File: config.mk
export PLATFORM = ihp-sg13g2
export DESIGN_NAME = l1_request_arbiter
export DESIGN_NICKNAME = d
export VERILOG_FILES = /design/src/rtl/l1_request_arbiter.sv
export SDC_FILE = /design/constraint.sdc
export NUM_CORES = 1
export LEC_CHECK = 0
export BUFFER_PORTS_ARGS = -buffer_cell sg13g2_buf_2
export CAP_MARGIN = 20
export CORE_ASPECT_RATIO = 0.9
export CORE_MARGIN = 17
export CORE_UTILIZATION = 38
export DETAILED_ROUTE_END_ITERATION = 12
export GPL_ROUTABILITY_DRIVEN = 1
export PLACE_DENSITY_LB_ADDON = 0.08
export SLEW_MARGIN = 15
export SYNTH_ARGS = -nofsm -noshare
export SYNTH_HDL_FRONTEND = slang
export SYNTH_SLANG_ARGS = --single-unit
File: constraint.sdc
create_clock -name clk -period 2.01 [get_ports clk]
set_clock_uncertainty 0.1 [all_clocks]
set_input_delay 0.5025 -clock clk [delete_from_list [all_inputs] [get_ports clk]]
set_output_delay 0.5025 -clock clk [all_outputs]
set_load 0.01 [all_outputs]
File: src/rtl/l1_request_arbiter.sv
// l1_request_arbiter: round-robin arbiter sharing one L1 memory port, with in-order read response routing
module l1_request_arbiter #(
    parameter int NUM_REQUESTERS = 4,
    parameter int MAX_BURST      = 4,
    parameter int BURST_W        = $clog2(MAX_BURST),
    parameter int RD_FIFO_DEPTH  = 4
) (
    input  logic                                clk,
    input  logic                                rst_n,
    input  logic [NUM_REQUESTERS-1:0]           req_valid,
    output logic [NUM_REQUESTERS-1:0]           req_ready,
    input  logic [NUM_REQUESTERS*32-1:0]        req_addr,
    input  logic [NUM_REQUESTERS-1:0]           req_rnw,
    input  logic [NUM_REQUESTERS*BURST_W-1:0]   req_size,
    input  logic [NUM_REQUESTERS*32-1:0]        req_wdata,
    input  logic [NUM_REQUESTERS*4-1:0]         req_be,
    output logic                                mem_request,
    input  logic                                mem_ack,
    output logic [31:0]                         mem_addr,
    output logic                                mem_rnw,
    output logic [BURST_W-1:0]                  mem_size,
    output logic [31:0]                         mem_wdata,
    output logic [3:0]                          mem_be,
    input  logic                                mem_rd_valid,
    input  logic [31:0]                         mem_rd_data,
    output logic [NUM_REQUESTERS-1:0]           rsp_valid,
    output logic [31:0]                         rsp_data,
    output logic                                rsp_last,
    output logic                                busy
);
    localparam int ID_W  = $clog2(NUM_REQUESTERS);
    localparam int PTR_W = $clog2(RD_FIFO_DEPTH);

    typedef enum logic {IDLE, REQ} state_t;

    state_t                    state_q, state_d;
    logic [NUM_REQUESTERS-1:0] gnt_q, gnt_d;
    logic [ID_W-1:0]           gnt_id_q, gnt_id_d, rr_q, rr_d, win_id, head_id;
    logic                      win_valid;
    logic [NUM_REQUESTERS-1:0] elig;
    logic [ID_W-1:0]           fifo_id_q [RD_FIFO_DEPTH];
    logic [BURST_W-1:0]        fifo_sz_q [RD_FIFO_DEPTH];
    logic [PTR_W:0]            wr_ptr_q, rd_ptr_q;
    logic [BURST_W-1:0]        cnt_q, cnt_d, head_sz;
    logic                      fifo_empty, fifo_full, acc, push, pop, rd_word;

    assign fifo_empty = wr_ptr_q == rd_ptr_q;
    assign fifo_full  = (wr_ptr_q[PTR_W] != rd_ptr_q[PTR_W]) && (wr_ptr_q[PTR_W-1:0] == rd_ptr_q[PTR_W-1:0]);
    // A full read FIFO only holds back reads; writes need no return slot
    assign elig       = req_valid & (~req_rnw | {NUM_REQUESTERS{~fifo_full}});

    // First eligible client at or after the round-robin pointer
    always_comb begin
        win_valid = 1'b0;
        win_id    = '0;
        for (int k = 0; k < NUM_REQUESTERS; k++) begin
            if (!win_valid && elig[(int'(rr_q) + k) % NUM_REQUESTERS]) begin
                win_valid = 1'b1;
                win_id    = ID_W'((int'(rr_q) + k) % NUM_REQUESTERS);
            end
        end
    end

    assign mem_request = state_q == REQ;
    assign acc         = mem_request && mem_ack;
    assign req_ready   = acc ? gnt_q : '0;
    assign mem_addr    = req_addr[32*int'(gnt_id_q) +: 32];
    assign mem_rnw     = req_rnw[gnt_id_q];
    assign mem_size    = mem_rnw ? req_size[BURST_W*int'(gnt_id_q) +: BURST_W] : '0;
    assign mem_wdata   = req_wdata[32*int'(gnt_id_q) +: 32];
    assign mem_be      = req_be[4*int'(gnt_id_q) +: 4];
    assign push        = acc && mem_rnw;

    // Grant is latched in IDLE and held until memory accepts it
    always_comb begin
        state_d  = state_q;
        gnt_d    = gnt_q;
        gnt_id_d = gnt_id_q;
        rr_d     = rr_q;
        if (state_q == IDLE && win_valid) begin
            state_d  = REQ;
            gnt_d    = NUM_REQUESTERS'(1) << win_id;
            gnt_id_d = win_id;
        end else if (acc) begin
            state_d = IDLE;
            gnt_d   = '0;
            rr_d    = ID_W'((int'(gnt_id_q) + 1) % NUM_REQUESTERS);
        end
    end

    assign head_id   = fifo_id_q[rd_ptr_q[PTR_W-1:0]];
    assign head_sz   = fifo_sz_q[rd_ptr_q[PTR_W-1:0]];
    assign rd_word   = mem_rd_valid && !fifo_empty;
    assign rsp_valid = rd_word ? NUM_REQUESTERS'(1) << head_id : '0;
    assign rsp_data  = mem_rd_data;
    assign rsp_last  = rd_word && (cnt_q == head_sz);
    assign pop       = rsp_last;
    assign cnt_d     = pop ? '0 : rd_word ? cnt_q + 1'b1 : cnt_q;
    assign busy      = mem_request || !fifo_empty;

    // Control state, pointers and word counter
    always_ff @(posedge clk or negedge rst_n) begin
        if (!rst_n) begin
            state_q  <= IDLE;
            gnt_q    <= '0;
            gnt_id_q <= '0;
            rr_q     <= '0;
            cnt_q    <= '0;
            wr_ptr_q <= '0;
            rd_ptr_q <= '0;
        end else begin
            state_q  <= state_d;
            gnt_q    <= gnt_d;
            gnt_id_q <= gnt_id_d;
            rr_q     <= rr_d;
            cnt_q    <= cnt_d;
            wr_ptr_q <= wr_ptr_q + (PTR_W+1)'(push);
            rd_ptr_q <= rd_ptr_q + (PTR_W+1)'(pop);
        end
    end

    // FIFO payload; entry validity lives in the pointers, so no reset needed
    always_ff @(posedge clk) begin
        if (push) begin
            fifo_id_q[wr_ptr_q[PTR_W-1:0]] <= gnt_id_q;
            fifo_sz_q[wr_ptr_q[PTR_W-1:0]] <= mem_size;
        end
    end

    a_no_stray_rd: assert property (@(posedge clk) disable iff (!rst_n) mem_rd_valid |-> !fifo_empty);
    a_hold_valid:  assert property (@(posedge clk) disable iff (!rst_n) state_q == REQ |-> req_valid[gnt_id_q]);
endmodule
---- After elaboration in Yosys (flattened, before gate mapping) ----
Memories as Yosys holds them, arrays and structs flattened.
Cells that the tools add are included.
Widths: inputs -> output; s select.
storage, ports and cells
  RAM bits ................................ 16
  flip-flop bits (word level) ............. 17
  logic and storage cells ................. 92
  memory bits (read-only) ................. 0
  memories ................................ 2
  bits of input ports ..................... 324
  bits in latches ......................... 0
memories
  name       depth  bits a word  read ports  clocked after memory_dff  wr ports  RTL line  text
  fifo_id_q  4      2            1           0                         1         41        logic [ID_W-1:0] fifo_id_q [RD_FIFO_DEPTH];
  fifo_sz_q  4      2            1           0                         1         42        logic [BURST_W-1:0] fifo_sz_q [RD_FIFO_DEPTH];
cells by class
  divide/modulo/power cells ............... 0
  mux-type cells .......................... 32
  equality and inequality tests ........... 4
  $lt $le $gt $ge ......................... 5
  bitwise gates (word level) .............. 9
  reductions and logical operators ........ 20
  multipliers ............................. 0
  shift operators ......................... 6
  add/sub/neg operators ................... 7
operator list
  operator             count
  $shiftx 128x8->32    2
  $mux 1               16
  $mux 4               4
  $shiftx 16x5->4      1
  $mux 2               7
  $lt 3x4->1 const B   3
  $bmux 1 s2           5
  $logic_and 1x1->1    9
  $shiftx 8x4->2       1
  $shl 1x2->4 const A  2
  $add 2x1->2 const B  3
  $add 3x1->3          2
  $lt 2x3->1 const B   2
  $reduce_or 2->1      3
  $add 2x2->2 const B  2
  $and 4x4->4          1
  $eq 2x2->1           2
  $logic_not 1->1      4
  $not 4->4            1
  $or 4x4->4           1
  $reduce_bool 2->1    2
  $and 1x1->1 const A  3
  $eq 3x3->1           1
  $not 1->1            3
  other kinds (3)      3

---- Depth between registers and ports, before layout ----
Gate-level depths: netlist (run 1).
  depth in word-level cells ............... 20
  gate-level depth with buffers ........... 9

---- Least setup slack after synthesis (run 1) ----
OpenSTA, ideal clock, no wires.
  kind .................................... register to output
  start point ............................. register gnt_id_q[0]
  end point ............................... output port mem_addr[17]
  path slack .............................. 0.254 ns
  arrival time ............................ 1.154 ns
  required time ........................... 1.407 ns
  cell stages (with the launch flop) ...... 5
  cells stage by stage .................... dfrbpq_1 buf_1 buf_1 buf_1 mux4_1
on the way
  longest elaborated chain between the ends .. 1
RTL lines
  what                      RTL line  text
  start: declaration        38        logic [ID_W-1:0] gnt_id_q, gnt_id_d, rr_q, rr_d, win_id, head_id;
  start signal: assignment  114       gnt_id_q <= gnt_id_d;
  $shiftx 128x8->32         67        assign mem_addr = req_addr[32*int'(gnt_id_q) +: 32];
  end: declaration          19        output logic [31:0] mem_addr,
Every way passes these cells.

---- Worst setup path in the final report (run 1) ----
  start point ............................. register gnt_id_q[0]
  end point ............................... output port mem_wdata[25]
on the way
  longest elaborated chain between the ends .. 1
RTL lines
  what               RTL line  text
  $shiftx 128x8->32  70        assign mem_wdata = req_wdata[32*int'(gnt_id_q) +: 32];
  end: declaration   22        output logic [31:0] mem_wdata,
Every way passes these cells.

==> summary.md, run 1 <==
| Metric | Value |
|---|---|
| Vias in the first global route | about 4600 |
| Clock Sinks | 33 |
| Placer Congestion | about 0.73 |
| Core area | 15800 um^2 |
| Mapped Area | 6260 um^2 |
| Endpoints failing setup | 0 |
| CTS tree | done |
| WL per Instance | 42.7 um |
| Data required, critical path | roughly 1.4 ns |
| Max cap viols | 0 |
| Top-count cell post-synth | mux4_1 |
| Die footprint | 26400 um^2 |
| FF-to-FF Start | wr_ptr_q[1]$_DFF_PN0_ |
| CTS buffer count | 9 |
| Worst setup path start | gnt_id_q[0]$_DFFE_PN0P_ |
| Synth area leaders | mux4_1, dfrbpq_1, buf_1, mux2_1, o21ai_1 |
| Final nets | 988 |
| Seq/Total Area, Yosys | approximately a quarter |
| Crit path max fanout | 8 |
| Via density | approximately 6 |
| Hold Fails Final Rpt | 0 |
| Mean post-synth cell area | approximately 22 um^2 |
| Startpoint types | register |
| Min Hold Slack | 0.188 ns |
| R2R Setup Slk | between 0.3 and 0.4 ns |
| Post-synth top area share | 45.6% |
| Critical path type | register to output pin |
| Routed Antenna Nets | 0 |
| R2R depth | 7 |
| 1st-iter DRT viols | 223 |
| Switching power | roughly 1.9 mW |
| Share of cells above drive strength 1 | between 50% and 60% |
| Sw Share | 33.5% |
| Clock network power share | under 10% |
| Synthesis Warnings | 1 |
| Antenna fix cells | 0 |
| Post-synth cell types | 30 |
| Fin cells | between 600 and 700 |
| Reg-to-Reg End | gnt_q[3]$_DFFE_PN0P_ |
| Via count | roughly 4000 |
| Internal power | around 3.8 mW |
| Global-route wire length before repair | a little under 40000 um |
| Clk root buf | buf_4 |
| Yosys top cell by area | mux4_1 |
| Worst-skew pair later-pin latency | between 0.2 and 0.25 ns |
| Final WL | ~29000 um |
| Hpwl dp | 26000 um |
| Cells after synthesis | ~290 |
| Power per cell area | 583 nW/um^2 |
| Top-Level Pins | between 400 and 500 |
| GRT Util Overall | around 14% |
| Final core utilization | a little over 60% |
| Synth cell count leaders | mux4_1, buf_1, dfrbpq_1 |
| Gr ovfl total | 0 |
| H-tree Lvls | 3 |
| Min cycle time layout | between 1.5 and 2 ns |
| Clock slew at reported path FFs | 0.04 ns |
| Initial antenna violation count | 0 |
| Sequential share of power | 25.7% |
| Die Wd | roughly 170 um |
| Worst IR Drop VDD | ~5.2 mV |
| DR pass1 iterations | 4 |
| CP Capture Type | output pin |
| WP data arrival | 1.30 ns |
| Critical Path End | mem_wdata[25] |
| Post-placement cell count | between 600 and 700 |
| Starting Density | between 30% and 40% |
| P_leak | 457 nW |
| F_max | between 0.5 and 0.6 GHz |
| Power Total | approximately 5.6 mW |
| Die H | ~160 um |
| Most used DFF post-synth | dfrbpq_1 |
| # Taps | 0 |
| Setup TNS | 0 ns |
| Row count | 31 |
| PortBufs | between 300 and 400 |
| Slew Limit Fails | 0 |
| Gate power share | about two thirds |
| Period utilization | 94.6% |
| Worst Tran Pin Value | about 0.4 ns |
| RSZ-0062 raised after global routing | no |
| Slew HR | approximately 84% |
| Syn-to-layout area delta | 54.6% |
| Pins over their fanout limit | 0 |
| Status | complete, no violations |
| Type of the worst min-delay path | register to register |
| Largest net degree at the start of global routing | 9 |
| DRC errors left | 0 |
| #FFs+latches synth | 33 |
| CTS max path bufs | 2 |
==> flip-flops by register name, indices dropped and copies added, names as in the netlist <==
| name | cells |
|---|---|
| cnt_q | 2 |
| fifo_id_q | 8 |
| fifo_sz_q | 8 |
| gnt_id_q | 2 |
| gnt_q | 4 |
| mem_request | 1 |
| rd_ptr_q | 3 |
| rr_q | 2 |
| wr_ptr_q | 3 |
==> repair_timing <==
item | 4_1_cts | 5_1_grt
gates resized for setup | 1 | 1
hold buffers | 0 | 0
pin swaps | 1 | 2
setup buffers | 0 | 5
endpoints found under the setup margin | 4 | 4
==> kinds of logic (layout without fill, tap and decap cells) <==
logic type             after synthesis  in the layout  share of synthesized area [%]
AO/OA/AOI/OAI                       28             28                           4.40
XOR/XNOR                            13             13                           3.01
buffers and inverters               69            437                           9.68
flip-flops                          33             33                           25.8
multiplexers                        87             87                           49.1
other                                1             16                          0.116
AND/OR/NAND/NOR                     55             55                           7.88
==> power by group through the flow <==
stage / clock network [mW] / logic [mW] / registers, mW
global placement: 0 / 3.77 / 1.46
global route: 0.373 / 4.08 / 1.48
detailed placement: 0 / 3.81 / 1.46
floorplan: 0 / 2.74 / 1.38
finish: 0.336 / 3.86 / 1.45
CTS: 0.341 / 3.82 / 1.45
==> placed cells by master, fill, tap and decap left out, types with 4 or more instances in the layout <==
master    Yosys  layout
a22oi_1       5       5
and2_1       11      11
buf_1        52      26
buf_2         4     388
buf_4         1       9
dfrbpq_1     33      32
inv_1         7      14
mux2_1       12      12
mux4_1       75      75
nand2_1      17      17
nand3_1       7       7
nand4_1       4       4
nor3_1        6       6
o21ai_1      17      17
tiehi         1      16
xnor2_1      10      10
==> layout make-up <==
type	instances	area, um^2
multi-input cells	183	4030
repair buffers	414	3710
fillers	826	6120
flip-flops and latches	33	1620
tie cells	16	116
clock inverters	7	38.1
clock buffers	9	131
inverters	7	38.1
==> worst max-delay path, cell delays in order, from the launching register on <==
cell and delay, ns:
dfrbpq_1 0.28, buf_1 0.37, mux4_1 0.33, buf_2 0.10
==> worst min path at each step <==
stage	slack [ns]	to	cells after the start	startpoint
finish	0.19	fifo_id_q[3][0]$_DFFE_PP_	2	fifo_id_q[3][0]$_DFFE_PP_
detailed placement	0.18	fifo_id_q[1][0]$_DFFE_PP_	2	fifo_id_q[1][0]$_DFFE_PP_
floorplan	0.16	fifo_id_q[1][0]$_DFFE_PP_	2	fifo_id_q[1][0]$_DFFE_PP_
global placement	0.17	fifo_id_q[1][0]$_DFFE_PP_	2	fifo_id_q[1][0]$_DFFE_PP_
global route	0.21	fifo_id_q[1][0]$_DFFE_PP_	2	fifo_id_q[1][0]$_DFFE_PP_
CTS	0.19	fifo_id_q[1][0]$_DFFE_PP_	2	fifo_id_q[1][0]$_DFFE_PP_
==> metrics by stage <==
stage,instance area (um^2),setup WS (ns)
floorplan,6370,0.254
global placement,9470,0.213
detailed placement,9470,0.135
CTS,9650,0.0344
global route,9680,0.00677
finish,9680,0.108
==> layer usage <==
layer / share of wire, % / up-vias / global-route usage (%) / routed length [um]
Metal1: - / 1940 / - / -
Metal2: 49 / 1979 / 32.8 / 14100
Metal3: 46 / 112 / 24.0 / 13300
Metal4: 3.5 / 6 / 0.313 / 1010
Metal5: 0.53 / - / 0.310 / 152
Power figures use the tool's default switching activity.
==> run 2: changes to the inputs <==
==> constraint.sdc (replaced) <==
create_clock -name clk -period 2.01 [get_ports clk]
set_clock_uncertainty 0.1 [all_clocks]
set_input_delay 0.201 -clock clk [delete_from_list [all_inputs] [get_ports clk]]
set_output_delay 0.201 -clock clk [all_outputs]
set_load 0.01 [all_outputs]
==> run 2 against run 1 <==
  * Flip-flop and latch count did not move
  * Via count fell by 1.8%
  * Routed wire length barely moved
  * Cell area fell by 0.69%
  * Combinational power fell by 1%
  * Sequential share of layout area rose by 0.098 points
  * First-iteration DRC count fell by 22%
  * Power fell by 0.95%
  * Register-to-register slack improved by 0.04 ns
  * Clock power barely moved
  * Largest power group unchanged
==> summary.md, run 2 (synthesized netlist as in run 1, its figures left out) <==
| Metric | Value |
|---|---|
| Post-CTS Repair Setup Buffers | 0 (unchanged) |
| Pins over their fanout limit | 0 (unchanged) |
| DR pass1 iterations | 4 (unchanged) |
| P_leak | 459 nW (+0.32%) |
| 1st-iter DRT viols | 173 (-22%) |
| Routed Antenna Nets | 0 (unchanged) |
| H-tree Lvls | 3 (unchanged) |
| Reg-to-Reg End | gnt_q[1]$_DFFE_PN0P_ |
| Min Hold Slack | 0.0565 ns (-0.131 ns) |
| Final WL | 28600 um (about the same) |
| R2R depth | 6 (-1) |
| Worst IR Drop VDD | 8.66 mV (+65%) |
| Hold_buf cts | 0 (unchanged) |
| Clock Sinks | 33 (unchanged) |
| CTS tree | done |
| Leading cell types in the layout, fill and taps excluded | buf_2, mux4_1, dfrbpq_1 |
| Period utilization | 88.8% (-5.8 points) |
| Hold Fails Final Rpt | 0 (unchanged) |
| Final nets | 980 (-0.81%) |
| Critical path type | register to output pin |
| Syn-to-layout area delta | 53.5% |
| Initial antenna violation count | 0 (unchanged) |
| Power per cell area | 581 nW/um^2 (-0.26%) |
| CTS max path bufs | 2 (unchanged) |
| Die Wd | 169 um (unchanged) |
| R2R Setup Slk | 0.37 ns (+0.04 ns) |
| Placer Congestion | 0.737 (+0.44%) |
| Setup ws final | 0.225 ns (+0.117 ns) |
| Hpwl dp | 26100 um (+0.52%) |
| Via density | 6.00 (-0.59%) |
| Power Total | 5.59 mW (-0.95%) |
| F_max | 0.560 GHz (+6.5%) |
| PortBufs | 373 (unchanged) |
| Crit path max fanout | 7 (-1) |
| Row count | 31 (unchanged) |
| Global-route wire length before repair | 38800 um (-0.88%) |
| DRC errors left | 0 (unchanged) |
| Worst Tran Pin Value | 0.400 ns (+0.00657 ns) |
| Via count | 3965 (-1.8%) |
| Data required, critical path | 1.71 ns (+0.30 ns) |
| Resize count post-CTS | 0 (-1) |
| Final core utilization | 60.8% (-0.42 points) |
| # Taps | 0 (unchanged) |
| Worst-skew pair later-pin latency | 0.22 ns (about the same) |
| CP Capture Type | output pin |
| Endpoints failing setup | 0 (unchanged) |
| Startpoint types | register |
| GRT Util Overall | 14.0% (-0.087 points) |
| WP data arrival | 1.48 ns (+0.18 ns) |
| Vias in the first global route | 4429 (-3.4%) |
| Slew HR | 84.0% (-0.26 points) |
| Starting Density | 39.6% (unchanged) |
| Setup TNS | 0 ns (unchanged) |
| Most common cell after layout, fill and taps aside | buf_2 |
| Top-Level Pins | 438 (unchanged) |
| Min cycle time layout | 1.79 ns (-0.117 ns) |
| Clock slew at reported path FFs | 0.04 ns (about the same) |
| Die footprint | 26400 um^2 (unchanged) |
| Max cap viols | 0 (unchanged) |
| Post-Place Worst Slack | 0.402 ns (+0.267 ns) |
| FF-to-FF Start | rd_ptr_q[1]$_DFF_PN0_ |
| Gr ovfl total | 0 (unchanged) |
| WL per Instance | 43.3 um (+1.3%) |
| RSZ-0062 raised after global routing | no |
| Type of the worst min-delay path | input port to asynchronous set/reset pin |
| Antenna fix cells | 0 (unchanged) |
| Slew Limit Fails | 0 (unchanged) |
| Die H | 156 um (unchanged) |
| CTS buffer count | 9 (unchanged) |
| Clk root buf | buf_4 |
| Core area | 15800 um^2 (unchanged) |
| Share of cells above drive strength 1 | 58.7% (-1.2 points) |
| Status | complete, no violations |
| Largest net degree at the start of global routing | 9 (unchanged) |
run 2: per-layer routing:
| layer | up-vias | GRT usage [%] | routed length, um |
|---|---|---|---|
| Metal5 | - | 0.471 | 275 |
| Metal4 | 12 | 0.905 | 1010 |
| Metal3 | 98 | 23.1 | 13100 |
| Metal2 | 1925 | 32.7 | 14200 |
| Metal1 | 1930 | - | - |
run 2: worst max path at each step:
stage / from / to / depth (start not counted)
6_report: rd_ptr_q[1]$_DFF_PN0_ / rsp_valid[2] / 6
5_1_grt: rd_ptr_q[1]$_DFF_PN0_ / rsp_valid[2] / 6
4_1_cts: gnt_id_q[0]$_DFFE_PN0P_ / mem_wdata[11] / 4
3_5_place_dp: rd_ptr_q[1]$_DFF_PN0_ / gnt_q[1]$_DFFE_PN0P_ / 6
3_3_place_gp: rd_ptr_q[1]$_DFF_PN0_ / gnt_q[3]$_DFFE_PN0P_ / 6
2_1_floorplan: gnt_id_q[0]$_DFFE_PN0P_ / mem_addr[17] / 4
run 2: power breakdown:
group	internal [mW]	total, mW	switching (mW)
Sequential	1.29	1.45	0.161
Combinational	2.26	3.81	1.55
Clock	0.174	0.336	0.161
run 2: through the flow:
stage | area, um^2 | std cells
detailed placement | 9450 | 645
global placement | 9450 | 645
CTS | 9620 | 661
finish | 9620 | 661
floorplan | 6370 | 301
global route | 9620 | 661
run 2: area by class of cell:
type                    count  area [um^2]
clock inverters             7         38.1
inverters                   7         38.1
repair buffers            406         3640
tie cells                  16          116
multi-input cells         183         4030
clock buffers               9          131
fillers                   838         6190
flip-flops and latches     33         1620
run 2: critical path: stages (launching register included):
cell	delay, ns
dfrbpq_1	0.29
xnor2_1	0.24
nand2_1	0.13
o21ai_1	0.27
buf_1	0.18
nor3_1	0.06
buf_2	0.09
